`src/rtl/lsu_pkg.sv`:
```
// Shared types and helpers for the data-memory load/store unit.
// Width defaults apply only when the shared define file has not set them.
`ifndef LSU_DATA_SIZE
`define LSU_DATA_SIZE 32
`endif
`ifndef LSU_ADDR_SIZE
`define LSU_ADDR_SIZE 10
`endif

package lsu_pkg;

    localparam int DATA_SIZE = `LSU_DATA_SIZE;
    localparam int ADDR_SIZE = `LSU_ADDR_SIZE;

    // Access size as encoded on req_size; 2'b11 is illegal.
    typedef enum logic [1:0] {
        SZ_B = 2'b00,
        SZ_H = 2'b01,
        SZ_W = 2'b10
    } lsu_size_e;

    typedef enum logic [2:0] {
        ST_IDLE,
        ST_LOAD,
        ST_LD_RSP,
        ST_STORE,
        ST_RMW_RD,
        ST_RMW_WR,
        ST_ERR
    } lsu_state_e;

    // Illegal size or an access that is not naturally aligned.
    function automatic logic lsu_bad_access(input logic [1:0] size, input logic [1:0] off);
        return (size == 2'b11) ||
               (size == SZ_H && off[0]) ||
               (size == SZ_W && off != 2'b00);
    endfunction

    // Byte to word, sign- or zero-extended.
    function automatic logic [31:0] lsu_ext8(input logic [7:0] b, input logic uns);
        return {{24{b[7] & ~uns}}, b};
    endfunction

    // Halfword to word, sign- or zero-extended.
    function automatic logic [31:0] lsu_ext16(input logic [15:0] h, input logic uns);
        return {{16{h[15] & ~uns}}, h};
    endfunction

endpackage

```
`src/rtl/lsu_align.sv`:
```
// Combinational lane handling: load extract/extend and sub-word store merge.
// The memory has no byte enables, so sub-word stores rewrite the whole word.
module lsu_align
    import lsu_pkg::*;
(
    input  logic [31:0] i_word,
    input  logic [15:0] i_wdata,
    input  logic [1:0]  i_size,
    input  logic [1:0]  i_off,
    input  logic        i_unsigned,
    output logic [31:0] o_load,
    output logic [31:0] o_merge
);

    logic [7:0]  w_byte;
    logic [15:0] w_half;

    assign w_byte = i_word[{i_off, 3'b000} +: 8];
    assign w_half = i_off[1] ? i_word[31:16] : i_word[15:0];

    // Pick the addressed lane and extend it to a full word.
    always_comb begin
        o_load = i_word;
        case (i_size)
            SZ_B:    o_load = lsu_ext8(w_byte, i_unsigned);
            SZ_H:    o_load = lsu_ext16(w_half, i_unsigned);
            default: o_load = i_word;
        endcase
    end

    // Per byte lane: take store data if the lane is covered, else keep memory.
    genvar gi;
    generate
        for (gi = 0; gi < 4; gi++) begin : g_lane
            localparam logic [1:0] LANE = 2'(gi);
            logic       w_sel;
            logic [7:0] w_src;
            assign w_sel = (i_size == SZ_B && i_off == LANE) ||
                           (i_size == SZ_H && i_off[1] == LANE[1]);
            assign w_src = (i_size == SZ_H) ? i_wdata[8*(gi%2) +: 8] : i_wdata[7:0];
            assign o_merge[8*gi +: 8] = w_sel ? w_src : i_word[8*gi +: 8];
        end
    endgenerate

endmodule

```
`src/rtl/dm_lsu.sv`:
```
// Load/store unit in front of a word-only data memory.
// Translates byte requests into word accesses; sub-word stores use read-modify-write.
module dm_lsu
    import lsu_pkg::*;
#(
    parameter int ADDR_W    = 32,
    parameter int DATA_W    = DATA_SIZE,
    parameter int DM_ADDR_W = ADDR_SIZE
) (
    input  logic                 clk,
    input  logic                 rst,
    input  logic                 req_valid,
    output logic                 req_ready,
    input  logic                 req_we,
    input  logic [1:0]           req_size,
    input  logic                 req_unsigned,
    input  logic [ADDR_W-1:0]    req_addr,
    input  logic [DATA_W-1:0]    req_wdata,
    output logic                 resp_valid,
    output logic                 resp_err,
    output logic [DATA_W-1:0]    resp_rdata,
    output logic                 DM_enable,
    output logic                 DM_write,
    output logic [DM_ADDR_W-1:0] DM_address,
    output logic [DATA_W-1:0]    DM_in,
    input  logic [DATA_W-1:0]    DM_out
);

    lsu_state_e           r_state, w_state_next;
    logic [1:0]           r_off, w_off_next;
    logic [1:0]           r_size, w_size_next;
    logic                 r_uns, w_uns_next;
    logic [15:0]          r_wdata, w_wdata_next;
    logic                 r_dm_en, w_dm_en_next;
    logic                 r_dm_we, w_dm_we_next;
    logic [DM_ADDR_W-1:0] r_dm_addr, w_dm_addr_next;
    logic [DATA_W-1:0]    r_dm_in, w_dm_in_next;
    logic [31:0]          w_load;
    logic [31:0]          w_merge;
    logic                 w_unused;

    // Address bits above the memory range wrap and are intentionally dropped.
    assign w_unused = &{1'b0, req_addr[ADDR_W-1:DM_ADDR_W+2]};

    lsu_align u_align (
        .i_word     (DM_out),
        .i_wdata    (r_wdata),
        .i_size     (r_size),
        .i_off      (r_off),
        .i_unsigned (r_uns),
        .o_load     (w_load),
        .o_merge    (w_merge)
    );

    // State and registered memory controls; reset abandons any pending write.
    always_ff @(posedge clk or negedge rst) begin
        if (!rst) begin
            r_state   <= ST_IDLE;
            r_off     <= '0;
            r_size    <= '0;
            r_uns     <= 1'b0;
            r_wdata   <= '0;
            r_dm_en   <= 1'b0;
            r_dm_we   <= 1'b0;
            r_dm_addr <= '0;
            r_dm_in   <= '0;
        end else begin
            r_state   <= w_state_next;
            r_off     <= w_off_next;
            r_size    <= w_size_next;
            r_uns     <= w_uns_next;
            r_wdata   <= w_wdata_next;
            r_dm_en   <= w_dm_en_next;
            r_dm_we   <= w_dm_we_next;
            r_dm_addr <= w_dm_addr_next;
            r_dm_in   <= w_dm_in_next;
        end
    end

    // Next state and the memory controls for the state being entered.
    always_comb begin
        w_state_next   = r_state;
        w_off_next     = r_off;
        w_size_next    = r_size;
        w_uns_next     = r_uns;
        w_wdata_next   = r_wdata;
        w_dm_en_next   = 1'b0;
        w_dm_we_next   = 1'b0;
        w_dm_addr_next = r_dm_addr;
        w_dm_in_next   = r_dm_in;
        case (r_state)
            ST_IDLE: begin
                if (req_valid) begin
                    w_off_next   = req_addr[1:0];
                    w_size_next  = req_size;
                    w_uns_next   = req_unsigned;
                    w_wdata_next = req_wdata[15:0];
                    if (lsu_bad_access(req_size, req_addr[1:0])) begin
                        w_state_next = ST_ERR;
                    end else begin
                        w_dm_en_next   = 1'b1;
                        w_dm_addr_next = req_addr[DM_ADDR_W+1:2];
                        if (!req_we) begin
                            w_state_next = ST_LOAD;
                        end else if (req_size == SZ_W) begin
                            w_state_next = ST_STORE;
                            w_dm_we_next = 1'b1;
                            w_dm_in_next = req_wdata;
                        end else begin
                            w_state_next = ST_RMW_RD;
                        end
                    end
                end
            end
            ST_LOAD:   w_state_next = ST_LD_RSP;
            ST_RMW_RD: begin
                w_state_next = ST_RMW_WR;
                w_dm_en_next = 1'b1;
                w_dm_we_next = 1'b1;
            end
            ST_RMW_WR: begin
                w_state_next = ST_IDLE;
                w_dm_in_next = w_merge;
            end
            default:   w_state_next = ST_IDLE;
        endcase
    end

    assign req_ready  = (r_state == ST_IDLE);
    assign resp_valid = (r_state == ST_LD_RSP) || (r_state == ST_STORE) ||
                        (r_state == ST_RMW_WR) || (r_state == ST_ERR);
    assign resp_err   = (r_state == ST_ERR);
    assign resp_rdata = (r_state == ST_LD_RSP) ? w_load : '0;

    assign DM_enable  = r_dm_en;
    assign DM_write   = r_dm_we;
    assign DM_address = r_dm_addr;
    // Read data only exists in the write cycle of an RMW, so the merged word
    // bypasses the register there; otherwise DM_in is the registered value.
    assign DM_in      = (r_state == ST_RMW_WR) ? w_merge : r_dm_in;

endmodule

```
`config.mk`:
```
export PLATFORM = asap7
export DESIGN_NAME = dm_lsu
export DESIGN_NICKNAME = d
export VERILOG_FILES = /design/src/rtl/lsu_pkg.sv /design/src/rtl/lsu_align.sv /design/src/rtl/dm_lsu.sv
export SDC_FILE = /design/constraint.sdc
export NUM_CORES = 1
export LEC_CHECK = 0
export ABC_AREA = 1
export BUFFER_PORTS_ARGS = -buffer_cell BUFx2_ASAP7_75t_R
export CAP_MARGIN = 20
export CORE_AREA = 1 1 14.8 15
export CORNER = BC
export DETAILED_ROUTE_END_ITERATION = 6
export DIE_AREA = 0 0 15.8 16
export PLACE_DENSITY = 0.79
export SYNTH_ARGS = -nofsm -noshare
export SYNTH_HDL_FRONTEND = slang
export SYNTH_HIERARCHICAL = 1
export SYNTH_MINIMUM_KEEP_SIZE = 0
export SYNTH_SLANG_ARGS = --single-unit
```
`constraint.sdc`:
```
# times in ps, capacitances in fF
create_clock -name clk -period 245 [get_ports clk]
set_input_delay 49 -clock clk [delete_from_list [all_inputs] [get_ports clk]]
set_output_delay 49 -clock clk [all_outputs]
set_load 2 [all_outputs]
```
=== Word level (Yosys, flattened, before mapping) ===
Cells that the tools add are included.

* Bits in read-only memories: 0
* Word-level logic and storage cells: 84
* Register bits after elaboration: 68
* Latch bits: 0
* Memory bits (writable): 0
* Memories: 0
* Bits of input ports: 103

* Add/sub/neg operators: 0
* Div/mod/pow operators: 0
* Equal/unequal tests: 17
* Shift-type cells: 1
* Reduce and logical (&&, ||, !) cells: 25
* $mul: 0
* Muxes and demuxes: 27
* Bitwise logic cells: 5
* Magnitude comparators: 0

{| class="wikitable"
|+ Operator list
! cell !! count
|-
| $mux W32 || 6
|-
| $pmux W32 S2 || 2
|-
| $mux W8 || 5
|-
| $shiftx A32 B6 Y8 || 1
|-
| $mux W16 || 1
|-
| $mux W3 || 4
|-
| $eq A3 B3 Y1 const B || 3
|-
| $logic_or A1 B1 Y1 || 9
|-
| $pmux W3 S3 || 1
|-
| $eq A2 B2 Y1 const B || 4
|-
| $logic_and A1 B1 Y1 || 8
|-
| $eq A2 B1 Y1 const B || 3
|-
| $eq A3 B2 Y1 const B || 2
|-
| $mux W1 || 6
|-
| $reduce_and A5 Y1 || 1
|-
| $logic_not A2 Y1 || 2
|-
| $ne A2 B1 Y1 const B || 2
|-
| $ne A2 B2 Y1 const B || 2
|-
| $pmux W1 S2 || 2
|-
| $reduce_bool A2 Y1 || 2
|-
| $eq A3 B1 Y1 const B || 1
|-
| $logic_not A3 Y1 || 1
|-
| $not A1 Y1 || 3
|-
| $reduce_and A3 Y1 || 1
|-
| other kinds (2) || 3
|}

=== Logic depth before layout (Yosys ltp) ===
Gate-level depths: netlist (run 1).

* Word-level depth: 7
* Depth in mapped cells: 13
* Depth with buffers taken out: 11

=== Hierarchy ===
Netlist (run 1), hierarchy kept.

{| class="wikitable"
|+ By module, submodules not included
! module !! instances !! area an instance (µm²) !! cells each !! sequential area each (µm²)
|-
| dm_lsu || 1 || 70.319 || 572 || 25.777
|-
| lsu_align || 1 || 23.313 || 241 || 0.000
|}

=== Least setup slack after synthesis (run 1) ===
Ideal clock, no wire load.

* Path kind: reg2out
* Start point: register r_off[0]
* End point: output DM_in[13]
* Path buffers: 1
* Path slack: -2.8 ps
* Data arrival time: 198.8 ps
* Data required time: 196.0 ps
* Stages on the path, launching flop included: 10
* Cell sequence: DFFASRHQNx1 INVx1 INVx1 NOR2x1 NAND2x2 NAND2x2 BUFx3 NOR2x1 AO21x1 AO21x1

* Cells in the longest elaborated chain, start to end: 5

{| class="wikitable"
|+ RTL lines
! what !! line !! text
|-
| from (decl) || dm_lsu.sv:30 || <nowiki>logic [1:0] r_off, w_off_next;</nowiki>
|-
| from (signal assigned) || dm_lsu.sv:69 || <nowiki>r_off <= w_off_next;</nowiki>
|-
| $eq A2 B1 Y1 || lsu_align.sv:38 || <nowiki>assign w_sel = (i_size == SZ_B && i_off == LANE) ||</nowiki>
|-
| $logic_and A1 B1 Y1 || lsu_align.sv:38 ||
|-
| $logic_or A1 B1 Y1 || lsu_align.sv:38 ||
|-
| $mux W8 || lsu_align.sv:41 || <nowiki>assign o_merge[8*gi +: 8] = w_sel ? w_src : i_word[8*gi +: 8];</nowiki>
|-
| via w_merge[13] || dm_lsu.sv:39 || <nowiki>logic [31:0] w_merge;</nowiki>
|-
| $mux W32 || dm_lsu.sv:140 || <nowiki>assign DM_in = (r_state == ST_RMW_WR) ? w_merge : r_dm_in;</nowiki>
|-
| to (decl) || dm_lsu.sv:25 || <nowiki>output logic [DATA_W-1:0] DM_in,</nowiki>
|}

The timed path passes the listed nets, and every way through them passes these cells.

=== Worst setup path in the final report (run 1) ===
* Start point: register r_size[0]
* End point: output DM_in[11]

* Cells in the longest elaborated chain, start to end: 5
* Elaborated cells between the ends (all ways): 8

{| class="wikitable"
|+ RTL lines
! what !! line !! text
|-
| from (decl) || dm_lsu.sv:31 || <nowiki>logic [1:0] r_size, w_size_next;</nowiki>
|-
| from (signal assigned) || dm_lsu.sv:70 || <nowiki>r_size <= w_size_next;</nowiki>
|-
| $eq A2 B1 Y1 or $logic_not A2 Y1 (tied branches) || lsu_align.sv:39, lsu_align.sv:40, lsu_align.sv:38 ||
|-
| $logic_and A1 B1 Y1 (on tied branches) || lsu_align.sv:39, lsu_align.sv:38 ||
|-
| $logic_or A1 B1 Y1 || lsu_align.sv:38 ||
|-
| $mux W8 * || lsu_align.sv:41 ||
|-
| via w_merge[11] || dm_lsu.sv:39 ||
|-
| $mux W32 * || dm_lsu.sv:140 ||
|}

Mark *: on every way through the listed nets, which the timed path passes. The rest lies on a longest branch.

==> flow_summary.toml, run 1 <==
[yosys]
yosys.area_share.simple_pct = 29.2
yosys.area.top_type_share_pct = 27.5
ys_top_cells_by_area = "DFFASRHQNx1 28%, OAI21x1 14%, NOR2x1 11%"
synth.distinct_cells = 24
seq_area_frac_synth_pct = 27.5
synth_comb_area_leader = "compound AO/OA/AOI/OAI gates"
yosysWarnings = 33
synth_compound_area_share_pct = 30.9
netlist_area_sq_um = 93.6
ys_ff_latch = 68
synth_xor_area_share_pct = 0
synth.avg_cell_area_sq_um = 0.115
synth_largest_area_cell = "DFFASRHQNx1"
postSynthCellCount = 813
yosys.area_share.adder_pct = 0

[finish]
n_fill_cell = 1043
drive_gt1_share_pct = 27.3
multi_input_area_sq_um = 57.4
mostFrequentLayoutCells = "122 x INVx1, 122 x BUFx2, 116 x OAI21x1, 112 x NOR2x1, 89 x AO21x1"
n_antenna_cell = 0
fin_nets = 1148
area_delta_synth_final_pct = 23.1
regArea_sq_um = 25.8

[run_status]
violations = "setup timing"
status = "complete, but fails checks"

[sta]
hold_viol = 0
skew_ps = 3.73
slew_headroom_pct = 57.5
setup_ws_ps = -46.8
final-setup-viol-count = 65
setup_tns_ps = -2627
fmax_ghz = 3.43
slew_viol_final = 0
worst_hold_slack_ps = 10.8
tightest_slew_ps = 136
period_needed_ps = 292
rsz0062_at_grt = "true"
final.period_utilization_pct = 119

[critical_path]
path_buf_inv = 4
worst-path-max-fanout = 8
regToRegSetupSlack_ps = 8
end_kind = "output port"
max_stage_delay_ps = 45
startpoint_type = "flop"
critPathSlowestCell = "DFFASRHQNx1"
crit_top_cell = "AO21x1"
worstPathRequired_ps = 196
cp.arrival_ps = 243
path_class = "reg2out"
crit_chain = "INVx2 -> BUFx6f -> AND2x4 -> BUFx12f -> NOR2x1 -> AO21x1 -> AO21x1 -> AO21x1 -> BUFx3"
crit_family = "buffers and inverters"

[cts]
cts_buffers = 9
clk_latency_ps = 49
path_clk_slew_ps = 19
cts_tree = "done"
htreeDepth = 3
root_buffer = "BUFx4"
cts_sinks = 68
clk_path_buf_depth = 2

[pwr]
p_total_mw = 4.28
p_leak_nw = 59.7
power_density_nw_per_um2 = 37100
ir_drop_mv = 9.50

[global_routing]
grt.total_usage_pct = 11.2
grt_overflow_total = 0
grt_max_degree = 47
grt_pass1_wl_mm = 3.65
grt_pass1_vias = 7227

[drt]
drtAntennaViolNets = 0
routed_wl_mm = 2.34
drc = 0
wl_per_cell_um = 2.03
first_iter_violations = 131
first_pass_iters = 4
viasPerCell = 6.94
vias = 7994

[place]
dp_hpwl_mm = 1.81
gp_congestion = 0.572
io_buffer_count = 161

[die]
ios = 182
fp-row-count = 51
start_util_pct = 49.4
die_h_um = 16
design.die.area_sq_um = 253
core_area_sq_um = 190
die_x_um = 15.8

[job]
max_cap_violations = 0

[min_path]
hp-class = "in2reg"
## synth_stat cells, drive strengths merged
cell       count
AO21          90
BUF           67
OR3            1
OAI21        116
TIEHI          1
INV          136
DFFASRHQN     68
AND3          59
AOI22         10
NAND2         45
OA211          2
AND2           7
NAND3          9
NOR2         119
AOI21         42
NOR3          32
OA21           9
## what timing repair did
item	4_1_cts	5_1_grt
endpoints found under the hold margin	0	0
setup endpoints to repair	65	65
setup buffers	8	5
gates cloned	5	2
hold buffers	0	0
gates resized for setup	63	13
pin swaps	13	7
## worst reg2reg max path, stage delays in order, from the launching register on
cell and delay [ps]:
DFFASRHQNx1 45, INVx2 15, BUFx6f 16, AND2x4 18
BUFx4 25, AO21x1 18, AO21x1 19, BUFx3 15
BUFx3 11, INVx1 6, OAI21x1 11, NOR3x1 15
NOR2x1 11
## worst paths after layout
check,end,startpoint,cells after the start
max reg2reg,r_dm_in[29]$_DFFE_PN0P_,r_size[0]$_DFFE_PN0P_,12
min in group asynchronous,r_dm_in[20]$_DFFE_PN0P_,rst,2
max,DM_in[11],r_size[0]$_DFFE_PN0P_,9
min,DM_address[4]$_DFFE_PN0P_,req_addr[6],2
max in group asynchronous,DM_address[9]$_DFFE_PN0P_,rst,2
min reg2reg,r_wdata[15]$_DFFE_PN0P_,r_wdata[15]$_DFFE_PN0P_,2
## stage by stage
| step | worst slack, ps | area [sq um] | cells | utilization, % |
|---|---|---|---|---|
| floorplan | 1.66 | 96.6 | 880 | - |
| global placement | 0.941 | 110 | 1116 | 58.0 |
| detailed placement | -0.521 | 110 | 1116 | 58.0 |
| CTS | -43.4 | 114 | 1145 | 60.3 |
| global route | -54.0 | 115 | 1152 | 60.8 |
| finish | -46.8 | 115 | 1152 | 60.8 |
## routing by layer
layer / track usage [%] / routed length [um] / vias to the layer above
M7: 0 / 0 / -
M6: 0 / 0 / 0
M5: 3.50 / 103 / 0
M4: 3.43 / 282 / 109
M3: 22.8 / 1180 / 568
M2: 24.7 / 782 / 4292
M1: - / - / 3025
## state kept, by name (all words and copies together), names as in the netlist
register,count
DM_enable,1
r_off,2
DM_address,10
r_dm_in,32
r_state,3
r_uns,1
r_size,2
DM_write,1
r_wdata,16
## layout make-up
class / instances / area share, %
Multi-Input combinational cell: 546 / 49.8
Sequential cell: 68 / 22.4
Timing Repair Buffer: 216 / 15.9
Inverter: 136 / 5.36
Tap cell: 102 / 2.58
Tie cell: 68 / 2.58
Clock buffer: 10 / 0.949
Clock inverter: 6 / 0.481
## logic make-up after synthesis
kind of cell,Yosys count
other cells,1
buf+inv,203
flops,68
compound gates,269
simple gates,272
## where the power goes
group          switching [mW]  internal [mW]
registers               0.133          0.725
logic                    1.83           1.29
clock network           0.176          0.123
total                    2.14           2.14
Power figures use the tool's default switching activity.
==> inputs of run 2 (changes only) <==
--- a/config.mk
+++ b/config.mk
@@ -13,6 +13,7 @@
 export DETAILED_ROUTE_END_ITERATION = 6
 export DIE_AREA = 0 0 15.8 16
 export PLACE_DENSITY = 0.79
+export SETUP_SLACK_MARGIN = 2.0
 export SYNTH_ARGS = -nofsm -noshare
 export SYNTH_HDL_FRONTEND = slang
 export SYNTH_HIERARCHICAL = 1
==> flow_summary.toml, run 2 (synthesis results as in run 1) <==
[finish]
fin_nets = 1162
mostFrequentLayoutCell = "INVx1"
multi_input_area_sq_um = 57.8
largest-register = "r_dm_in"
mostFrequentLayoutCells = "121 x INVx1, 116 x OAI21x1, 106 x NOR2x1, 103 x BUFx3, 97 x BUFx2"
drive_gt1_share_pct = 29.1
final_util_pct = 62.5
n_fill_cell = 1032
n_antenna_cell = 0
largest_reg_flops = 32
regArea_sq_um = 25.8
fin_area_sq_um = 119
area_delta_synth_final_pct = 26.6

[sta]
setup_tns_ps = -2353
final.period_utilization_pct = 118
setup_ws_ps = -43.9
skew_ps = 2.91
tightest_slew_ps = 137
fmax_ghz = 3.46
hold_viol = 0
rsz0062_at_grt = "true"
slew_viol_final = 0
slew_headroom_pct = 57.0
final-setup-viol-count = 65
period_needed_ps = 289

[pwr]
p_leak_nw = 63.3
p_total_mw = 4.42
ir_drop_mv = 10.2
power_density_nw_per_um2 = 37300

[cts]
cts_buffers = 9
clk_latency_ps = 48
cts_tree = "done"
clk_path_buf_depth = 2
cts_sinks = 68
root_buffer = "BUFx4"
path_clk_slew_ps = 18
htreeDepth = 3

[critical_path]
crit_family = "buffers and inverters"
regToRegStartpoint = "r_state[0]$_DFFE_PN0P_"
r2r_end = "r_dm_in[29]$_DFFE_PN0P_"
startpoint_type = "flop"
cp.arrival_ps = 240
rr_worst_depth = 11
end_kind = "output port"
path_class = "reg2out"
crit_chain = "INVx2 -> NOR2x2 -> BUFx6f -> NAND2x2 -> NAND2x2 -> BUFx3 -> AO21x1 -> AO21x1 -> BUFx3"
path_buf_inv = 4
worst-path-max-fanout = 8
regToRegSetupSlack_ps = 9
worstPathRequired_ps = 196
max_stage_delay_ps = 44
critPathSlowestCell = "DFFASRHQNx1"

[run_status]
status = "complete, but fails checks"
violations = "setup timing"

[job]
max_cap_violations = 0

[global_routing]
grt_pass1_vias = 7219
grt.total_usage_pct = 11.2
grt_max_degree = 38
grt_pass1_wl_mm = 3.65
grt_overflow_total = 0

[die]
fp-row-count = 51
start_util_pct = 49.4
core_area_sq_um = 190
ios = 182
design.die.area_sq_um = 253
die_x_um = 15.8
die_h_um = 16

[drt]
first_pass_iters = 4
viasPerCell = 6.79
routed_wl_mm = 2.34
wl_per_cell_um = 2.00
vias = 7921
first_iter_violations = 174
drtAntennaViolNets = 0
drc = 0

[place]
post_dp_cell_area_sq_um = 111
io_buffer_count = 161
gp_congestion = 0.573
dp_hpwl_mm = 1.81

[min_path]
hp-class = "in2async"
## run 2: cell types whose count changed in the layout (fill, tap and decap cells not counted), moves of 2 or more
cell / before / now
NOR2x2: 8 / 14
AND3x2: 4 / 2
BUFx12f: 1 / 3
BUFx2: 122 / 97
BUFx6f: 18 / 26
INVx5: 3 / 1
NOR2x1: 112 / 106
BUFx3: 74 / 103
AND3x4: 0 / 2
## run 2: where the power goes
group          total, mW  switching [mW]  internal, mW
registers          0.854           0.129         0.725
clock network      0.308           0.176         0.132
logic               3.26            1.86          1.40
## run 2: metal layers
metal | GRT usage (%) | wire length [um]
M7 | 0 | 0
M6 | 0 | 0
M5 | 3.72 | 108
M4 | 4.12 | 298
M3 | 22.8 | 1160
M2 | 24.1 | 766
## run 2: stage by stage
step	setup slack [ps]	cells	hold slack [ps]
after floorplan	3.16	880	32.1
after global placement	-0.303	1119	47.8
after detailed placement	-3.29	1119	47.8
after CTS	-44.5	1155	6.47
after global routing	-54.4	1166	4.64
final	-43.9	1166	6.24
## run 2: layout make-up
type	instances	share of cell area, %
clock inverters	6	0.640
flip-flops and latches	68	21.7
inverters	136	5.24
tie cells	68	2.51
multi-input cells	545	48.8
repair buffers	231	17.6
clock buffers	10	0.972
well taps	102	2.51
## run 2: how the worst max path moves through the flow
stage | start | endpoint | cells past startpoint
6_report | r_size[1]$_DFFE_PN0P_ | DM_in[8] | 9
2_1_floorplan | r_size[1]$_DFFE_PN0P_ | DM_in[21] | 10
3_5_place_dp | r_size[0]$_DFFE_PN0P_ | DM_in[15] | 9
5_1_grt | r_size[0]$_DFFE_PN0P_ | DM_in[13] | 9
3_3_place_gp | r_size[0]$_DFFE_PN0P_ | DM_in[15] | 9
4_1_cts | r_size[0]$_DFFE_PN0P_ | DM_in[13] | 9
## run 2: what timing repair did
action                                  in CTS  in global routing
setup buffers                               13                 11
hold buffers                                 0                  0
gates resized for setup                    103                 14
pin swaps                                   40                 20
cloned                                       7                  0
endpoints found under the setup margin      65                 65
==> inputs of run 3 (changes only) <==
--- a/config.mk
+++ b/config.mk
@@ -8,14 +8,12 @@
 export ABC_AREA = 1
 export BUFFER_PORTS_ARGS = -buffer_cell BUFx2_ASAP7_75t_R
 export CAP_MARGIN = 20
-export CORE_AREA = 1 1 14.8 15
+export CORE_AREA = 1 1 14.3 14.5
 export CORNER = BC
 export DETAILED_ROUTE_END_ITERATION = 6
-export DIE_AREA = 0 0 15.8 16
+export DIE_AREA = 0 0 15.3 15.5
 export PLACE_DENSITY = 0.79
 export SETUP_SLACK_MARGIN = 2.0
 export SYNTH_ARGS = -nofsm -noshare
 export SYNTH_HDL_FRONTEND = slang
-export SYNTH_HIERARCHICAL = 1
-export SYNTH_MINIMUM_KEEP_SIZE = 0
 export SYNTH_SLANG_ARGS = --single-unit
==> flow_summary.toml, run 3 <==
[yosys]
ys_ff_latch = 68
seq_area_frac_synth_pct = 29.8
yosys.area.top_type_share_pct = 29.8
synthArstFlopShare_pct = 100
netlist_area_sq_um = 86.5
synth_xor_area_share_pct = 0
synth_largest_area_cell = "DFFASRHQNx1"
yosysWarnings = 1
yosysMostFrequentCell = "AOI21x1"
ys_top_cells_by_area = "DFFASRHQNx1 30%, AOI21x1 13%, OAI21x1 11%"
synth.avg_cell_area_sq_um = 0.131
yosys.area_share.adder_pct = 0
synth_compound_area_share_pct = 37.1
yosys.area_share.simple_pct = 22.2
synth_comb_area_leader = "compound AO/OA/AOI/OAI gates"
postSynthCellCount = 662
synth_ff_type = "DFFASRHQNx1"
yosys-top-cells-count = "99 x AOI21x1, 84 x INVx1, 79 x OAI21x1"
synth.distinct_cells = 33

[finish]
drive_gt1_share_pct = 42.8
area_delta_synth_final_pct = 32.8
fin_cells = 1060
fin_nets = 1061
largest-register = "r_dm_in"
fin_area_sq_um = 115
mostFrequentLayoutCell = "BUFx3"
regArea_sq_um = 25.8
multi_input_area_sq_um = 53.2
n_antenna_cell = 0
largest_reg_flops = 32
mostFrequentLayoutCells = "115 x BUFx3, 111 x BUFx2, 99 x AOI21x1, 82 x INVx1, 79 x OAI21x1"
n_fill_cell = 849

[cts]
clk_latency_ps = 47
path_clk_slew_ps = 17
root_buffer = "BUFx4"
htreeDepth = 3
clk_path_buf_depth = 2
cts_tree = "done"
cts_sinks = 68
cts_buffers = 9
cts_hold_buf = 0

[die]
core_area_sq_um = 175
design.die.area_sq_um = 237
ios = 182
fp-row-count = 49
start_util_pct = 49.4
die_h_um = 15.5
die_x_um = 15.3

[min_path]
hp-class = "in2reg"

[critical_path]
critPathSlowestCell = "DFFASRHQNx1"
max_stage_delay_ps = 45
crit_top_cell = "BUFx3"
worstPathRequired_ps = 196
end_kind = "output port"
worst-path-max-fanout = 8
crit_family = "buffers and inverters"
startpoint_type = "flop"
crit_chain = "BUFx3 -> INVx5 -> AOI211x1 -> INVx2 -> BUFx6f -> NAND2x2 -> AO22x2 -> BUFx3"
cp.arrival_ps = 224
path_class = "reg2out"
path_buf_inv = 5

[drt]
first_pass_iters = 4
drc = 0
drtAntennaViolNets = 0
vias = 7234
first_iter_violations = 138
routed_wl_mm = 2.33
wl_per_cell_um = 2.20
viasPerCell = 6.82

[sta]
slew_headroom_pct = 69.0
final-setup-viol-count = 64
hold_viol = 0
final.period_utilization_pct = 111
rsz0062_at_grt = "true"
setup_tns_ps = -1418
tightest_slew_ps = 99.2
period_needed_ps = 273
slew_viol_final = 0
fmax_ghz = 3.67
setup_ws_ps = -27.8
skew_ps = 2.44

[global_routing]
grt.total_usage_pct = 11.9
grt_pass1_vias = 6792
grt_max_degree = 40
grt_overflow_total = 0
grt_pass1_wl_mm = 3.53

[place]
dpl.cell_count = 982
io_buffer_count = 161
dp_hpwl_mm = 1.69
gp_congestion = 0.596
post_dp_cell_area_sq_um = 103

[run_status]
violations = "setup timing"
status = "complete, but fails checks"

[pwr]
p_leak_nw = 65.7
power_density_nw_per_um2 = 34600
ir_drop_mv = 9.46

[job]
max_cap_violations = 0
[run 3: cell count changes after synthesis, sizes merged, moves of 11 or more]
| cell | previous run | this run |
|---|---|---|
| NOR2 | 119 | 38 |
| AO21 | 90 | 16 |
| AOI21 | 42 | 99 |
| AND3 | 59 | 7 |
| INV | 136 | 92 |
| OAI21 | 116 | 79 |
| AO22 | 0 | 33 |
| NAND2 | 45 | 78 |
| AND2 | 7 | 39 |
| NOR3 | 32 | 0 |
| BUF | 67 | 44 |
| NAND3 | 9 | 26 |
| OA21 | 9 | 22 |
| AOI211 | 0 | 11 |
[run 3: through the flow]
stage	setup WS [ps]	power [mW]	hold WS [ps]	util [%]
3_5_place_dp	12.8	3.18	44.3	58.8
3_3_place_gp	13.6	3.16	43.7	58.8
4_1_cts	-23.8	3.81	11.1	63.6
5_1_grt	-32.2	4.10	9.53	65.6
6_report	-27.8	3.97	12.3	65.6
2_1_floorplan	23.9	2.75	32.1	-
[run 3: metal layers]
layer / GRT usage [%] / wire (um)
M2: 27.3 / 749
M3: 23.4 / 1140
M4: 4.02 / 359
M5: 3.66 / 82
M6: 0 / 0
M7: 0 / 0
[run 3: final timing paths]
check	cells after the start	start	endpoint	slack, ps
min in group asynchronous	1	rst	r_dm_in[4]$_DFFE_PN0P_	14
max in group asynchronous	2	rst	r_wdata[9]$_DFFE_PN0P_	165
worst max register to register	9	r_state[2]$_DFFE_PN0P_	r_dm_in[26]$_DFFE_PN0P_	22
worst min register to register	3	r_dm_in[15]$_DFFE_PN0P_	r_dm_in[15]$_DFFE_PN0P_	44
worst max-delay path	8	r_size[1]$_DFFE_PN0P_	DM_in[9]	-28
worst min-delay path	2	req_addr[8]	DM_address[6]$_DFFE_PN0P_	12
[run 3: kinds of logic (layout without fill, tap and decap cells)]
family,after synthesis,after routing
other,1,68
buffers and inverters,136,369
flip-flops,68,68
AO/OA/AOI/OAI,268,268
AND/OR/NAND/NOR,189,189
[run 3: layout make-up]
cell class	instances	area share, %
multi-input combinational	457	46.3
sequential	68	22.4
timing repair buffer	262	20.7
inverter	92	3.81
tie	68	2.59
tap	98	2.49
clock buffer	13	1.47
clock inverter	2	0.152
[run 3: timing repair]
| item | CTS | global route |
|---|---|---|
| endpoints found under the setup margin | 65 | 65 |
| gates resized for setup | 79 | 56 |
| gates cloned | 7 | 0 |
| setup buffers | 35 | 21 |
| pin swaps | 28 | 56 |
[run 3: power breakdown]
group	switching [mW]	internal (mW)
sequential	0.143	0.692
clock	0.155	0.180
combinational	1.57	1.24
total	1.86	2.11
